## src/rtl/seg595_num_disp_if.sv

```systemverilog
// seg595_num_disp_if: load-side bus of seg595_num_disp (value, sign, dp mask, enable,
// valid/busy handshake). Optional macro SEG_BLINK_EN adds the per-digit blink mask.
interface seg595_num_disp_if #(
    parameter int unsigned DIG_NUM = 6,
    parameter int unsigned DATA_W  = 20
);
    logic [DATA_W-1:0]  data;
    logic               sign;
    logic [DIG_NUM-1:0] point;
    logic               seg_en;
    logic               data_valid;
    logic               busy;
`ifdef SEG_BLINK_EN
    logic [DIG_NUM-1:0] blink;

    modport master (
        output data, sign, point, seg_en, data_valid, blink,
        input  busy
    );
    modport slave (
        input  data, sign, point, seg_en, data_valid, blink,
        output busy
    );
`else
    modport master (
        output data, sign, point, seg_en, data_valid,
        input  busy
    );
    modport slave (
        input  data, sign, point, seg_en, data_valid,
        output busy
    );
`endif
endinterface

```

## src/rtl/seg595_num_disp.sv

```systemverilog
// seg595_num_disp: binary magnitude -> BCD (double-dabble) -> 7-segment digits with
// leading-zero blanking, minus sign and overflow, scanned out to a 74HC595 chain.
// Optional macro SEG_BLINK_EN adds the blink mask input and the BLINK_CNT parameter.
module seg595_num_disp #(
    parameter int unsigned DIG_NUM        = 6,
    parameter int unsigned DATA_W         = 20,
    parameter int unsigned SCAN_CNT       = 50000,
    parameter bit          SEG_ACTIVE_LOW = 1'b1
`ifdef SEG_BLINK_EN
    ,
    parameter int unsigned BLINK_CNT      = 250
`endif
) (
    input  logic             sys_clk,
    input  logic             sys_rst,
    seg595_num_disp_if.slave bus,
    output logic             shcp,
    output logic             stcp,
    output logic             ds,
    output logic             oe
);

    // BCD digits needed for DATA_W bits, never fewer than the displayed digits
    localparam int unsigned BCD_RAW = (DATA_W * 3) / 10 + 1;
    localparam int unsigned BCD_N   = (BCD_RAW > DIG_NUM) ? BCD_RAW : DIG_NUM;
    localparam int unsigned BCD_W   = 4 * BCD_N;
    localparam int unsigned FRAME_W = 8 + DIG_NUM;
    localparam int unsigned DIG_W   = $clog2(DIG_NUM);
    localparam int unsigned SCAN_W  = (SCAN_CNT > 1) ? $clog2(SCAN_CNT) : 1;
    localparam int unsigned CNT_W   = $clog2(DATA_W + 1);
    localparam int unsigned FB_W    = $clog2(FRAME_W + 1);

    // Active-high {g,f,e,d,c,b,a} pattern of one decimal digit
    function automatic logic [6:0] seg_of(input logic [3:0] d);
        case (d)
            4'd0:    seg_of = 7'h3F;
            4'd1:    seg_of = 7'h06;
            4'd2:    seg_of = 7'h5B;
            4'd3:    seg_of = 7'h4F;
            4'd4:    seg_of = 7'h66;
            4'd5:    seg_of = 7'h6D;
            4'd6:    seg_of = 7'h7D;
            4'd7:    seg_of = 7'h07;
            4'd8:    seg_of = 7'h7F;
            4'd9:    seg_of = 7'h6F;
            default: seg_of = 7'h00;
        endcase
    endfunction

    // ------------------------------------------------------------------
    // Load and conversion
    // ------------------------------------------------------------------
    typedef enum logic [1:0] {StIdle, StConv, StDecode} conv_state_e;

    conv_state_e        state_q, state_d;
    logic [DATA_W-1:0]  bin_q, bin_d;
    logic [BCD_W-1:0]   bcd_q, bcd_d, bcd_adj;
    logic [CNT_W-1:0]   cnt_q, cnt_d;
    logic               sign_q, sign_d;
    logic [DIG_NUM-1:0] point_q, point_d;
    logic               buf_we;

    // Double-dabble add-3 correction on every BCD nibble
    always_comb begin
        bcd_adj = bcd_q;
        for (int i = 0; i < int'(BCD_N); i++) begin
            if (bcd_q[4*i +: 4] >= 4'd5) begin
                bcd_adj[4*i +: 4] = bcd_q[4*i +: 4] + 4'd3;
            end
        end
    end

    // Conversion FSM next state: accept, DATA_W shift cycles, one decode cycle
    always_comb begin
        state_d = state_q;
        bin_d   = bin_q;
        bcd_d   = bcd_q;
        cnt_d   = cnt_q;
        sign_d  = sign_q;
        point_d = point_q;
        buf_we  = 1'b0;
        case (state_q)
            StIdle: begin
                if (bus.data_valid) begin
                    bin_d   = bus.data;
                    bcd_d   = '0;
                    cnt_d   = '0;
                    sign_d  = bus.sign;
                    point_d = bus.point;
                    state_d = StConv;
                end
            end
            StConv: begin
                {bcd_d, bin_d} = {bcd_adj[BCD_W-2:0], bin_q, 1'b0};
                cnt_d          = cnt_q + CNT_W'(1);
                if (cnt_q == CNT_W'(DATA_W - 1)) begin
                    state_d = StDecode;
                end
            end
            StDecode: begin
                buf_we  = 1'b1;
                state_d = StIdle;
            end
            default: state_d = StIdle;
        endcase
    end

    // Conversion FSM registers
    always_ff @(posedge sys_clk or posedge sys_rst) begin
        if (sys_rst) begin
            state_q <= StIdle;
            bin_q   <= '0;
            bcd_q   <= '0;
            cnt_q   <= '0;
            sign_q  <= 1'b0;
            point_q <= '0;
        end else begin
            state_q <= state_d;
            bin_q   <= bin_d;
            bcd_q   <= bcd_d;
            cnt_q   <= cnt_d;
            sign_q  <= sign_d;
            point_q <= point_d;
        end
    end

    assign bus.busy = (state_q != StIdle);

    // ------------------------------------------------------------------
    // Blanking / sign / overflow decode into active-high digit patterns
    // ------------------------------------------------------------------
    int         hi_dig;
    int         hi_pt;
    int         lead;
    logic       ovf;
    logic [7:0] dec_seg [DIG_NUM];

    // lead = highest digit that must be shown (value or decimal point)
    always_comb begin
        hi_dig = 0;
        hi_pt  = 0;
        ovf    = 1'b0;
        for (int i = 0; i < int'(BCD_N); i++) begin
            if (bcd_q[4*i +: 4] != 4'd0) begin
                hi_dig = i;
                if (i >= int'(DIG_NUM)) begin
                    ovf = 1'b1;
                end
            end
        end
        for (int i = 0; i < int'(DIG_NUM); i++) begin
            if (point_q[i]) begin
                hi_pt = i;
            end
        end
        lead = (hi_dig > hi_pt) ? hi_dig : hi_pt;
        // The minus sign needs one more digit to the left
        if (sign_q && (lead + 1 >= int'(DIG_NUM))) begin
            ovf = 1'b1;
        end
        for (int i = 0; i < int'(DIG_NUM); i++) begin
            if (ovf) begin
                dec_seg[i] = 8'h40;
            end else if (i <= lead) begin
                dec_seg[i] = {point_q[i], seg_of(bcd_q[4*i +: 4])};
            end else if (sign_q && (i == lead + 1)) begin
                dec_seg[i] = {point_q[i], 7'h40};
            end else begin
                dec_seg[i] = {point_q[i], 7'h00};
            end
        end
    end

    logic [7:0] dbuf_q [DIG_NUM];

    // Display buffer, written once per conversion
    always_ff @(posedge sys_clk or posedge sys_rst) begin
        if (sys_rst) begin
            for (int i = 0; i < int'(DIG_NUM); i++) begin
                dbuf_q[i] <= 8'h00;
            end
        end else if (buf_we) begin
            dbuf_q <= dec_seg;
        end
    end

    // ------------------------------------------------------------------
    // Digit scan
    // ------------------------------------------------------------------
    logic [SCAN_W-1:0] scan_q;
    logic [DIG_W-1:0]  dig_q, dig_nxt, frame_dig;
    logic              first_q;
    logic              scan_wrap;
    logic              frame_start;

    assign scan_wrap   = (scan_q == SCAN_W'(SCAN_CNT - 1));
    assign dig_nxt     = (dig_q == DIG_W'(DIG_NUM - 1)) ? '0 : dig_q + DIG_W'(1);
    assign frame_start = first_q | scan_wrap;

    // Scan counter, digit index and the one-shot first frame after reset
    always_ff @(posedge sys_clk or posedge sys_rst) begin
        if (sys_rst) begin
            scan_q  <= '0;
            dig_q   <= '0;
            first_q <= 1'b1;
        end else begin
            first_q <= 1'b0;
            if (scan_wrap) begin
                scan_q <= '0;
                dig_q  <= dig_nxt;
            end else begin
                scan_q <= scan_q + SCAN_W'(1);
            end
        end
    end

`ifdef SEG_BLINK_EN
    localparam int unsigned BL_W = (BLINK_CNT > 1) ? $clog2(BLINK_CNT) : 1;

    logic [BL_W-1:0] round_q;
    logic            blink_ph_q;
    logic            round_end;

    assign round_end = scan_wrap && (dig_q == DIG_W'(DIG_NUM - 1));

    // Blink phase toggles every BLINK_CNT complete scan rounds
    always_ff @(posedge sys_clk or posedge sys_rst) begin
        if (sys_rst) begin
            round_q    <= '0;
            blink_ph_q <= 1'b0;
        end else if (round_end) begin
            if (round_q == BL_W'(BLINK_CNT - 1)) begin
                round_q    <= '0;
                blink_ph_q <= ~blink_ph_q;
            end else begin
                round_q <= round_q + BL_W'(1);
            end
        end
    end
`endif

    logic [DIG_NUM-1:0] frame_sel;
    logic [7:0]         frame_seg;

    // Frame content for the digit being started: one-hot select plus segment byte
    always_comb begin
        frame_dig            = first_q ? dig_q : dig_nxt;
        frame_sel            = '0;
        frame_sel[frame_dig] = 1'b1;
        frame_seg            = dbuf_q[frame_dig];
`ifdef SEG_BLINK_EN
        if (blink_ph_q && bus.blink[frame_dig]) begin
            frame_seg = 8'h00;
        end
`endif
        if (SEG_ACTIVE_LOW) begin
            frame_seg = ~frame_seg;
        end
    end

    // ------------------------------------------------------------------
    // 74HC595 shift engine: FRAME_W bit periods plus one latch period,
    // four cycles each; ds is the shift register MSB so it moves at phase 0
    // ------------------------------------------------------------------
    logic               act_q, act_d;
    logic [1:0]         ph_q, ph_d;
    logic [FB_W-1:0]    fb_q, fb_d;
    logic [FRAME_W-1:0] sh_q, sh_d;
    logic               shcp_q, shcp_d;
    logic               stcp_q, stcp_d;
    logic               seen_q;
    logic               oe_q;

    // Shift engine next state and registered strobe values
    always_comb begin
        act_d = act_q;
        ph_d  = ph_q;
        fb_d  = fb_q;
        sh_d  = sh_q;
        if (frame_start) begin
            act_d = 1'b1;
            ph_d  = 2'd0;
            fb_d  = '0;
            sh_d  = {frame_sel, frame_seg};
        end else if (act_q) begin
            ph_d = ph_q + 2'd1;
            if (ph_q == 2'd3) begin
                if (fb_q == FB_W'(FRAME_W)) begin
                    act_d = 1'b0;
                end else begin
                    fb_d = fb_q + FB_W'(1);
                    sh_d = {sh_q[FRAME_W-2:0], 1'b0};
                end
            end
        end
        shcp_d = act_d && (fb_d != FB_W'(FRAME_W)) && ph_d[1];
        stcp_d = act_d && (fb_d == FB_W'(FRAME_W));
    end

    // Shift engine registers
    always_ff @(posedge sys_clk or posedge sys_rst) begin
        if (sys_rst) begin
            act_q  <= 1'b0;
            ph_q   <= 2'd0;
            fb_q   <= '0;
            sh_q   <= '0;
            shcp_q <= 1'b0;
            stcp_q <= 1'b0;
        end else begin
            act_q  <= act_d;
            ph_q   <= ph_d;
            fb_q   <= fb_d;
            sh_q   <= sh_d;
            shcp_q <= shcp_d;
            stcp_q <= stcp_d;
        end
    end

    // Outputs stay disabled until the chain has been latched at least once
    always_ff @(posedge sys_clk or posedge sys_rst) begin
        if (sys_rst) begin
            seen_q <= 1'b0;
            oe_q   <= 1'b1;
        end else begin
            seen_q <= seen_q | stcp_q;
            oe_q   <= ~(bus.seg_en & (seen_q | stcp_q));
        end
    end

    assign shcp = shcp_q;
    assign stcp = stcp_q;
    assign ds   = sh_q[FRAME_W-1];
    assign oe   = oe_q;

endmodule

```

## src/flat_wrapper.sv

```systemverilog
// flat-port wrapper written by rule: the top's interface ports become plain ports
module seg595_num_disp_flat 
#(
    parameter int unsigned DIG_NUM        = 6,
    parameter int unsigned DATA_W         = 20,
    parameter int unsigned SCAN_CNT       = 50000,
    parameter bit          SEG_ACTIVE_LOW = 1'b1

)
  (sys_clk, sys_rst, shcp, stcp, ds, oe, bus_data, bus_sign, bus_point, bus_seg_en, bus_data_valid, bus_busy);
  seg595_num_disp_if #(.DIG_NUM(DIG_NUM), .DATA_W(DATA_W)) bus_i ();
  input  logic sys_clk;
  input  logic sys_rst;
  output logic shcp;
  output logic stcp;
  output logic ds;
  output logic oe;
  input wire logic [$bits(bus_i.data)-1:0] bus_data;
  input wire logic [$bits(bus_i.sign)-1:0] bus_sign;
  input wire logic [$bits(bus_i.point)-1:0] bus_point;
  input wire logic [$bits(bus_i.seg_en)-1:0] bus_seg_en;
  input wire logic [$bits(bus_i.data_valid)-1:0] bus_data_valid;
  output wire logic [$bits(bus_i.busy)-1:0] bus_busy;
  assign bus_i.data = bus_data;
  assign bus_i.sign = bus_sign;
  assign bus_i.point = bus_point;
  assign bus_i.seg_en = bus_seg_en;
  assign bus_i.data_valid = bus_data_valid;
  assign bus_busy = bus_i.busy;
  seg595_num_disp #(.DIG_NUM(DIG_NUM), .DATA_W(DATA_W), .SCAN_CNT(SCAN_CNT), .SEG_ACTIVE_LOW(SEG_ACTIVE_LOW)) u_core (.sys_clk(sys_clk), .sys_rst(sys_rst), .bus(bus_i), .shcp(shcp), .stcp(stcp), .ds(ds), .oe(oe));
endmodule
```

## config.mk

```make
export PLATFORM = asap7
export DESIGN_NAME = seg595_num_disp_flat
export DESIGN_NICKNAME = d
export VERILOG_FILES = /design/src/rtl/seg595_num_disp_if.sv /design/src/rtl/seg595_num_disp.sv /design/src/flat_wrapper.sv
export SDC_FILE = /design/constraint.sdc
export NUM_CORES = 1
export LEC_CHECK = 0
export ABC_CLOCK_PERIOD_IN_PS = 1398
export CORE_MARGIN = 1.2
export CORE_UTILIZATION = 55
export CORNER = TC
export CTS_CLUSTER_DIAMETER = 10
export DETAILED_ROUTE_END_ITERATION = 12
export DONT_BUFFER_PORTS = 1
export PLACE_DENSITY = 0.77
export SYNTH_ARGS = -nofsm -noshare
export SYNTH_HDL_FRONTEND = slang
export SYNTH_SLANG_ARGS = --single-unit
```

## constraint.sdc

```tcl
# times in ps, capacitances in fF
create_clock -name sys_clk -period 1398 [get_ports sys_clk]
set_input_delay 139.8 -clock sys_clk [delete_from_list [all_inputs] [get_ports sys_clk]]
set_output_delay 139.8 -clock sys_clk [all_outputs]
set_load 1 [all_outputs]
```

==> results.yml, run 1 <==
power:
  ir_drop_mv: 1.22
  powerDensity_nw_per_um2: 3630
  p_leak_uw: 0.0985
detailed_routing:
  drc: 0
  drt_iter0_drc: 258
  wl_per_cell_um: 2.09
  num_vias: 9316
  final_antenna_net_count: 0
  finalWirelength_mm: 2.53
  vias_per_cell: 7.71
  drt_first_pass_iters: 4
place:
  io_buffers: 0
  gp_congestion: 0.576
  dp_slack_ps: 909
  dpl.hpwl_mm: 1.75
setup_path:
  worst_path_largest_cell_delay_ps: 150
  start_kind: "flip-flop"
  cp.arrival_ps: 570
  cp.required_ps: 1464
  cp_max_fo: 32
  cp_slowest_cell: "OAI21x1"
  crit_type: "reg -> reg"
  crit_path_end_kind: "flip-flop"
  crit_path_cell_trace: "INVx1, OAI21x1, OA21x2, AO21x1"
clocking:
  cts_tree: "built"
  postCtsHoldBufs: 0
  cts_buffer_depth: 2
  ctsRootBufferMaster: "BUFx4"
  clk_pin_slew_ps: 18
  cts_resized: 0
  cts_setup_buffers: 0
  clock_sinks: 155
  cts-buffers-inserted: 17
  clk_latency_ps: 86
  htreeDepth: 4
global_routing:
  grt_pass1_wl_mm: 4.11
  globalRouteTotalUtil_pct: 9.44
  grt_pass1_vias: 8193
  overflow: 0
  grt_max_degree: 96
yosys:
  ys_top_cells_by_area: "DFFASRHQNx1 (43%), AO21x1 (7.3%), NAND2x1 (5.7%), AO32x1 (4.7%), BUFx2 (3.8%)"
  yosysSeqAreaShare_pct: 43.2
  synth_area_per_cell_um2: 0.139
  synth_top_flop_cell: "DFFASRHQNx1"
  postSynthCellCount: 978
  yosys.area.top_type_share_pct: 43.2
  synth-async-reset-ratio_pct: 100
  synth-seq-cells: 155
  yosysTopAreaCell: "DFFASRHQNx1"
  synth_cell_types: 34
  ys.warnings.count: 1
  syn_area_um2: 136
  synth_top_cells_by_count: "DFFASRHQNx1 (155), AO21x1 (114), INVx1 (105), NAND2x1 (89), BUFx2 (71)"
  post-synth-top-count-cell: "DFFASRHQNx1"
floorplan:
  dieArea_um2: 328
  fp.coreArea_um2: 241
  die_w_um: 18.1
  rows: 57
  fp.dieH_um: 18.1
  initial_core_util_pct: 56.4
  pin_count: 36
layout:
  diodes: 0
  layout.nets: 1113
  layout-area-overhead-vs-synth_pct: 8.53
  fill_cells: 1246
  drive_above_1_share_pct: 19.3
timing:
  fmax_mhz: 1980
  setup_viol: 0
  tns_ps: 0
  rsz0062_at_grt: "false"
  slew_violations: 0
  fin_skew_ps: 6.62
  slew-limit-headroom_pct: 16.1
  period_needed_ps: 505
  worst_slack_ps: 893
  tightest_slew_ps: 268
  final_hold_viol_count: 0
  period_share_pct: 36.1
run:
  maxCapViolCount: 0
hold_path:
  hp-class: "in -> reg"
status:
  run_status: "complete, no violations"
==> stage by stage <==
stage / hold WS (ps) / instance area [um^2] / instances / util, % / total power [uW]
finish: 45.5 / 148 / 1209 / 61.2 / 536
global route: 40.4 / 148 / 1209 / 61.2 / 555
CTS: 44.2 / 148 / 1209 / 61.2 / 535
detailed placement: 54.8 / 141 / 1177 / 58.5 / 414
global placement: 51.9 / 141 / 1177 / 58.5 / 412
floorplan: 50.3 / 143 / 1132 / - / 398
==> logic make-up (layout without fill, tap and decap cells) <==
family / count (synthesis) / count (layout) / synth area share (%)
xor gates and xnor gates: 31 / 31 / 3.66
and+or+nand+nor: 266 / 266 / 17.5
adders and majority gates: 5 / 5 / 0.483
buffers and inverters: 178 / 141 / 7.31
AOI/OAI and AO/OA: 341 / 341 / 27.8
DFF: 155 / 155 / 43.2
other: 2 / 156 / 0.0644
==> flip-flops by register name, summed over array words and instances, names as in the netlist <==
name	count
u_core.bcd_q	28
u_core.state_q	2
u_core.act_q	1
u_core.first_q	1
u_core.cnt_q	5
u_core.bin_q	20
u_core.fb_q	4
u_core.ph_q	2
u_core.scan_q	16
u_core.seen_q	1
u_core.stcp	1
u_core.shcp	1
u_core.sh_q	14
u_core.sign_q	1
u_core.oe	1
u_core.dig_q	3
u_core.dbuf_q	48
u_core.point_q	6
==> path summary, 6_finish.rpt <==
kind | start | slack (ps) | to | cells past startpoint
min reg2reg | u_core.seen_q | 53 | u_core.seen_q | 1
max in group asynchronous | sys_rst | 1139 | u_core.bcd_q[14] | 2
min in group asynchronous | sys_rst | 65 | u_core.scan_q[15] | 1
max reg2reg | u_core.state_q[0] | 893 | u_core.bcd_q[3] | 4
min | bus_seg_en | 45 | u_core.oe | 1
max | u_core.state_q[0] | 893 | u_core.bcd_q[3] | 4
==> report_power, final <==
group          switching [uW]  internal [uW]
clock                    60.1           61.8
combinational             102            116
sequential               56.6            139
==> critical path, delay by kind of cell, from the launching register on <==
family / cells / cell delay [ps]
buffers and inverters: 1 / 112
AOI/OAI and AO/OA: 3 / 221
DFF: 1 / 144
==> layout by cell type, fill, tap and decap left out, types with 3 or more instances in the layout <==
cell and n:
AND2x2 25, AND3x1 42, AND4x1 12, AO21x1 114, AO22x1 4, AO32x1 55
AOI211x1 3, AOI21x1 19, AOI22x1 3, BUFx10 17, BUFx3 4, CKINVDCx5p33 4
DFFASRHQNx1 155, INVx1 104, INVx4 3, MAJx2 5, NAND2x1 89, NOR2x1 33
OA211x2 32, OA21x2 47, OA22x2 4, OA31x2 3, OAI21x1 21, OAI22x1 31
OR2x2 24, OR3x1 24, OR4x1 13, OR5x1 3, TIEHIx1 155, XNOR2x2 19
XOR2x2 12
==> per-layer routing <==
| metal | vias up | routed length (um) | part of all wire (%) | global-route usage [%] |
|---|---|---|---|---|
| M6 | 0 | 0 | 0 | 0 |
| M4 | 25 | 226 | 8.9 | 2.39 |
| M7 | - | 0 | 0 | 0 |
| M1 | 3488 | - | - | - |
| M3 | 501 | 1320 | 52 | 19.3 |
| M5 | 0 | 29 | 1.1 | 1.67 |
| M2 | 5302 | 954 | 38 | 22.9 |
==> cell type report <==
cell class	count	area (um^2)	share of cell area, %
Tie cell	156	6.82	4.62
Clock inverter	13	2.74	1.86
Inverter	105	4.64	3.14
Tap cell	114	3.32	2.25
Timing Repair Buffer	4	0.350	0.237
Sequential cell	155	58.8	39.8
Multi-Input combinational cell	643	67.2	45.5
Clock buffer	19	3.75	2.54
No activity file was read; power rests on OpenSTA's default activity.
==> run 2, diff against run 1 <==
--- a/config.mk
+++ b/config.mk
@@ -5,7 +5,8 @@
 export SDC_FILE = /design/constraint.sdc
 export NUM_CORES = 1
 export LEC_CHECK = 0
-export ABC_CLOCK_PERIOD_IN_PS = 1398
+export ABC_AREA = 1
+export ABC_CLOCK_PERIOD_IN_PS = 500
 export CORE_MARGIN = 1.2
 export CORE_UTILIZATION = 55
 export CORNER = TC
==> constraint.sdc (replaced) <==
# times in ps, capacitances in fF
create_clock -name sys_clk -period 500 [get_ports sys_clk]
set_input_delay 50 -clock sys_clk [delete_from_list [all_inputs] [get_ports sys_clk]]
set_output_delay 50 -clock sys_clk [all_outputs]
set_load 1 [all_outputs]
==> run 2 against run 1 <==
  * Critical endpoint is now u_core.dbuf_q[32]
  * Largest cell class unchanged
  * Utilization rose by 3.2 points
  * Cell count rose by 11%
  * Critical path depth rose by 9
  * Total power rose to 3.1 times the previous value
  * Clock power rose to 2.8 times the previous value
  * Sequential share of layout area fell by 1.7 points
==> results.yml, run 2 <==
status:
  run_status: "complete, no violations"
floorplan:
  pin_count: 36
  fp.coreArea_um2: 239
  initial_core_util_pct: 55.9
  rows: 57
  dieArea_um2: 324
  die_w_um: 18.0
  fp.dieH_um: 18.0
yosys:
  synthXorXnorAreaFrac_pct: 2.40
  ys_top_cells_by_area: "DFFASRHQNx1 (44%), AO21x1 (9.0%), NOR2x1 (8.2%), INVx1 (4.6%), NAND2x1 (4.1%)"
  synth_compound_area_share_pct: 25.8
  synth-async-reset-ratio_pct: 100
  synth_cell_types: 35
  synth_simple_gate_area_share_pct: 20.3
  synth_area_per_cell_um2: 0.136
  yosysTopAreaCell: "DFFASRHQNx1"
  postSynthCellCount: 987
  post-synth-top-count-cell: "DFFASRHQNx1"
  synth_comb_area_leader: "compound AO/OA/AOI/OAI gates"
  syn_area_um2: 134
  synth-seq-cells: 155
  yosysSeqAreaShare_pct: 43.9
  synth_fa_ha_area_share_pct: 0
  synth_top_cells_by_count: "DFFASRHQNx1 (155), INVx1 (140), AO21x1 (137), NOR2x1 (126), NAND2x1 (63)"
  synth_top_flop_cell: "DFFASRHQNx1"
  ys.warnings.count: 1
  yosys.area.top_type_share_pct: 43.9
detailed_routing:
  final_antenna_net_count: 0
  num_vias: 9412
  drt_iter0_drc: 228
  vias_per_cell: 7.01
  drt_first_pass_iters: 4
  finalWirelength_mm: 2.49
  drc: 0
  wl_per_cell_um: 1.86
global_routing:
  grt_pass1_wl_mm: 4.03
  grt_max_degree: 57
  grt_pass1_vias: 8446
  overflow: 0
  globalRouteTotalUtil_pct: 9.41
setup_path:
  cp.required_ps: 564
  cp_common_cell: "NAND2x1"
  worst_path_largest_cell_delay_ps: 76
  reg2reg_to: "u_core.dbuf_q[32]"
  r2r_start: "u_core.bcd_q[18]"
  cp_num_cells: 13
  crit_type: "reg -> reg"
  crit_buf_inv: 1
  crit_path_end_kind: "flip-flop"
  cp.arrival_ps: 515
  reg2reg_slack_ps: 49
  start_kind: "flip-flop"
  r2r_cells: 13
  cp_slowest_cell: "DFFASRHQNx1"
  crit_path_cell_trace: "INVx1, NOR3x1, NAND2x1, OAI21x1, NAND2x1, OAI21x1, AOI21x1, NAND2x1, NAND2x1, NOR2x1, NAND2x1, OAI21x1, OAI21x1"
  cp_max_fo: 8
  crit_family: "simple AND/OR/NAND/NOR gates"
  cp-endpoint: "u_core.dbuf_q[32]"
  critPathLaunch: "u_core.bcd_q[18]"
layout:
  biggestRegsByFlops: "u_core.dbuf_q x48, u_core.bcd_q x28, u_core.bin_q x20"
  fill_cells: 1160
  layout.nets: 1247
  diodes: 0
  final_cell_mix: "DFFASRHQNx1 (155), TIEHIx1 (155), INVx1 (139)"
  layout-area-overhead-vs-synth_pct: 15.2
  largest_reg_flops: 48
  regMostFlops: "u_core.dbuf_q"
  drive_above_1_share_pct: 18.7
  final_core_util_pct: 64.4
timing:
  period_needed_ps: 451
  slew-limit-headroom_pct: 28.8
  setup_viol: 0
  rsz0062_at_grt: "false"
  fmax_mhz: 2220
  tightest_slew_ps: 228
  final_hold_viol_count: 0
  tns_ps: 0
  period_share_pct: 90.2
  fin_skew_ps: 6.75
  slew_violations: 0
place:
  io_buffers: 0
  dpl.hpwl_mm: 1.74
  gp_congestion: 0.576
clocking:
  cts_tree: "built"
  htreeDepth: 4
  clk_pin_slew_ps: 18
  cts-buffers-inserted: 17
  clock_sinks: 155
  ctsRootBufferMaster: "BUFx4"
  clk_latency_ps: 86
  cts_buffer_depth: 2
  cts_setup_buffers: 0
power:
  ir_drop_mv: 3.70
  powerDensity_nw_per_um2: 10800
  p_leak_uw: 0.103
run:
  maxCapViolCount: 0
hold_path:
  hp-class: "in -> reg"
  min_path_cells: 4
## run 2: cell types whose count changed in the layout (fill, tap and decap cells not counted), moves of 24 or more
cell,change
OA21x2,-35
OAI21x1,+24
OA211x2,-27
NOR2x1,+93
BUFx2,+84
NAND2x1,-26
INVx1,+35
## run 2: worst min path at each step
stage | startpoint | endpoint | slack [ps]
floorplan | bus_seg_en | u_core.oe | 46
global placement | bus_seg_en | u_core.oe | 46
detailed placement | bus_seg_en | u_core.oe | 47
CTS | bus_point[2] | u_core.point_q[2] | 0.1
global route | bus_seg_en | u_core.oe | 0.6
finish | bus_seg_en | u_core.oe | 4
## run 2: kinds of logic (layout without fill, tap and decap cells)
group / count (synthesis) / after routing
xor+xnor: 20 / 20
compound gates: 324 / 324
buf+inv: 190 / 278
flops: 155 / 155
other cells: 2 / 156
simple gates: 296 / 296
## run 2: repair_timing
item | 4_1_cts | 5_1_grt
hold endpoints to repair | 82 | 4
gates resized for setup | 0 | 0
hold buffers | 80 | 4
## run 2: stage by stage
step | cells | setup slack (ps) | area [um^2] | hold slack [ps] | total power (uW)
6_report | 1343 | 49.0 | 154 | 4.31 | 1670
5_1_grt | 1343 | 31.1 | 154 | 0.624 | 1730
4_1_cts | 1339 | 53.7 | 154 | 0.122 | 1660
3_5_place_dp | 1227 | 54.0 | 142 | 46.5 | 1290
3_3_place_gp | 1227 | 63.7 | 142 | 46.4 | 1280
2_1_floorplan | 1141 | 57.6 | 141 | 45.9 | 1220
## run 2: routing by layer
metal,wire [um],global-route usage [%],vias to the layer above
M6,0,0,0
M5,33,1.64,0
M2,912,22.2,5248
M7,0,0,-
M3,1320,19.8,517
M1,-,-,3614
M4,231,2.22,33
## run 2: layout make-up
| type | count | area [um^2] | share of cell area [%] |
|---|---|---|---|
| clock buffers | 20 | 3.92 | 2.54 |
| multi-input cells | 640 | 64.9 | 42.1 |
| clock inverters | 12 | 2.08 | 1.35 |
| inverters | 141 | 6.23 | 4.04 |
| repair buffers | 105 | 8.14 | 5.28 |
| well taps | 114 | 3.32 | 2.16 |
| flip-flops and latches | 155 | 58.8 | 38.1 |
| tie cells | 156 | 6.82 | 4.43 |
## run 2: worst min-delay path, stage by stage
cell     delay [ps]
BUFx2            13
BUFx2            17
NAND2x1           8
BUFx2            17
## run 2: where the power goes
group          switching, uW  total (uW)  internal, uW
clock network            160         336           176
logic                    462         817           355
registers               96.6         515           418
total                    719        1670           950
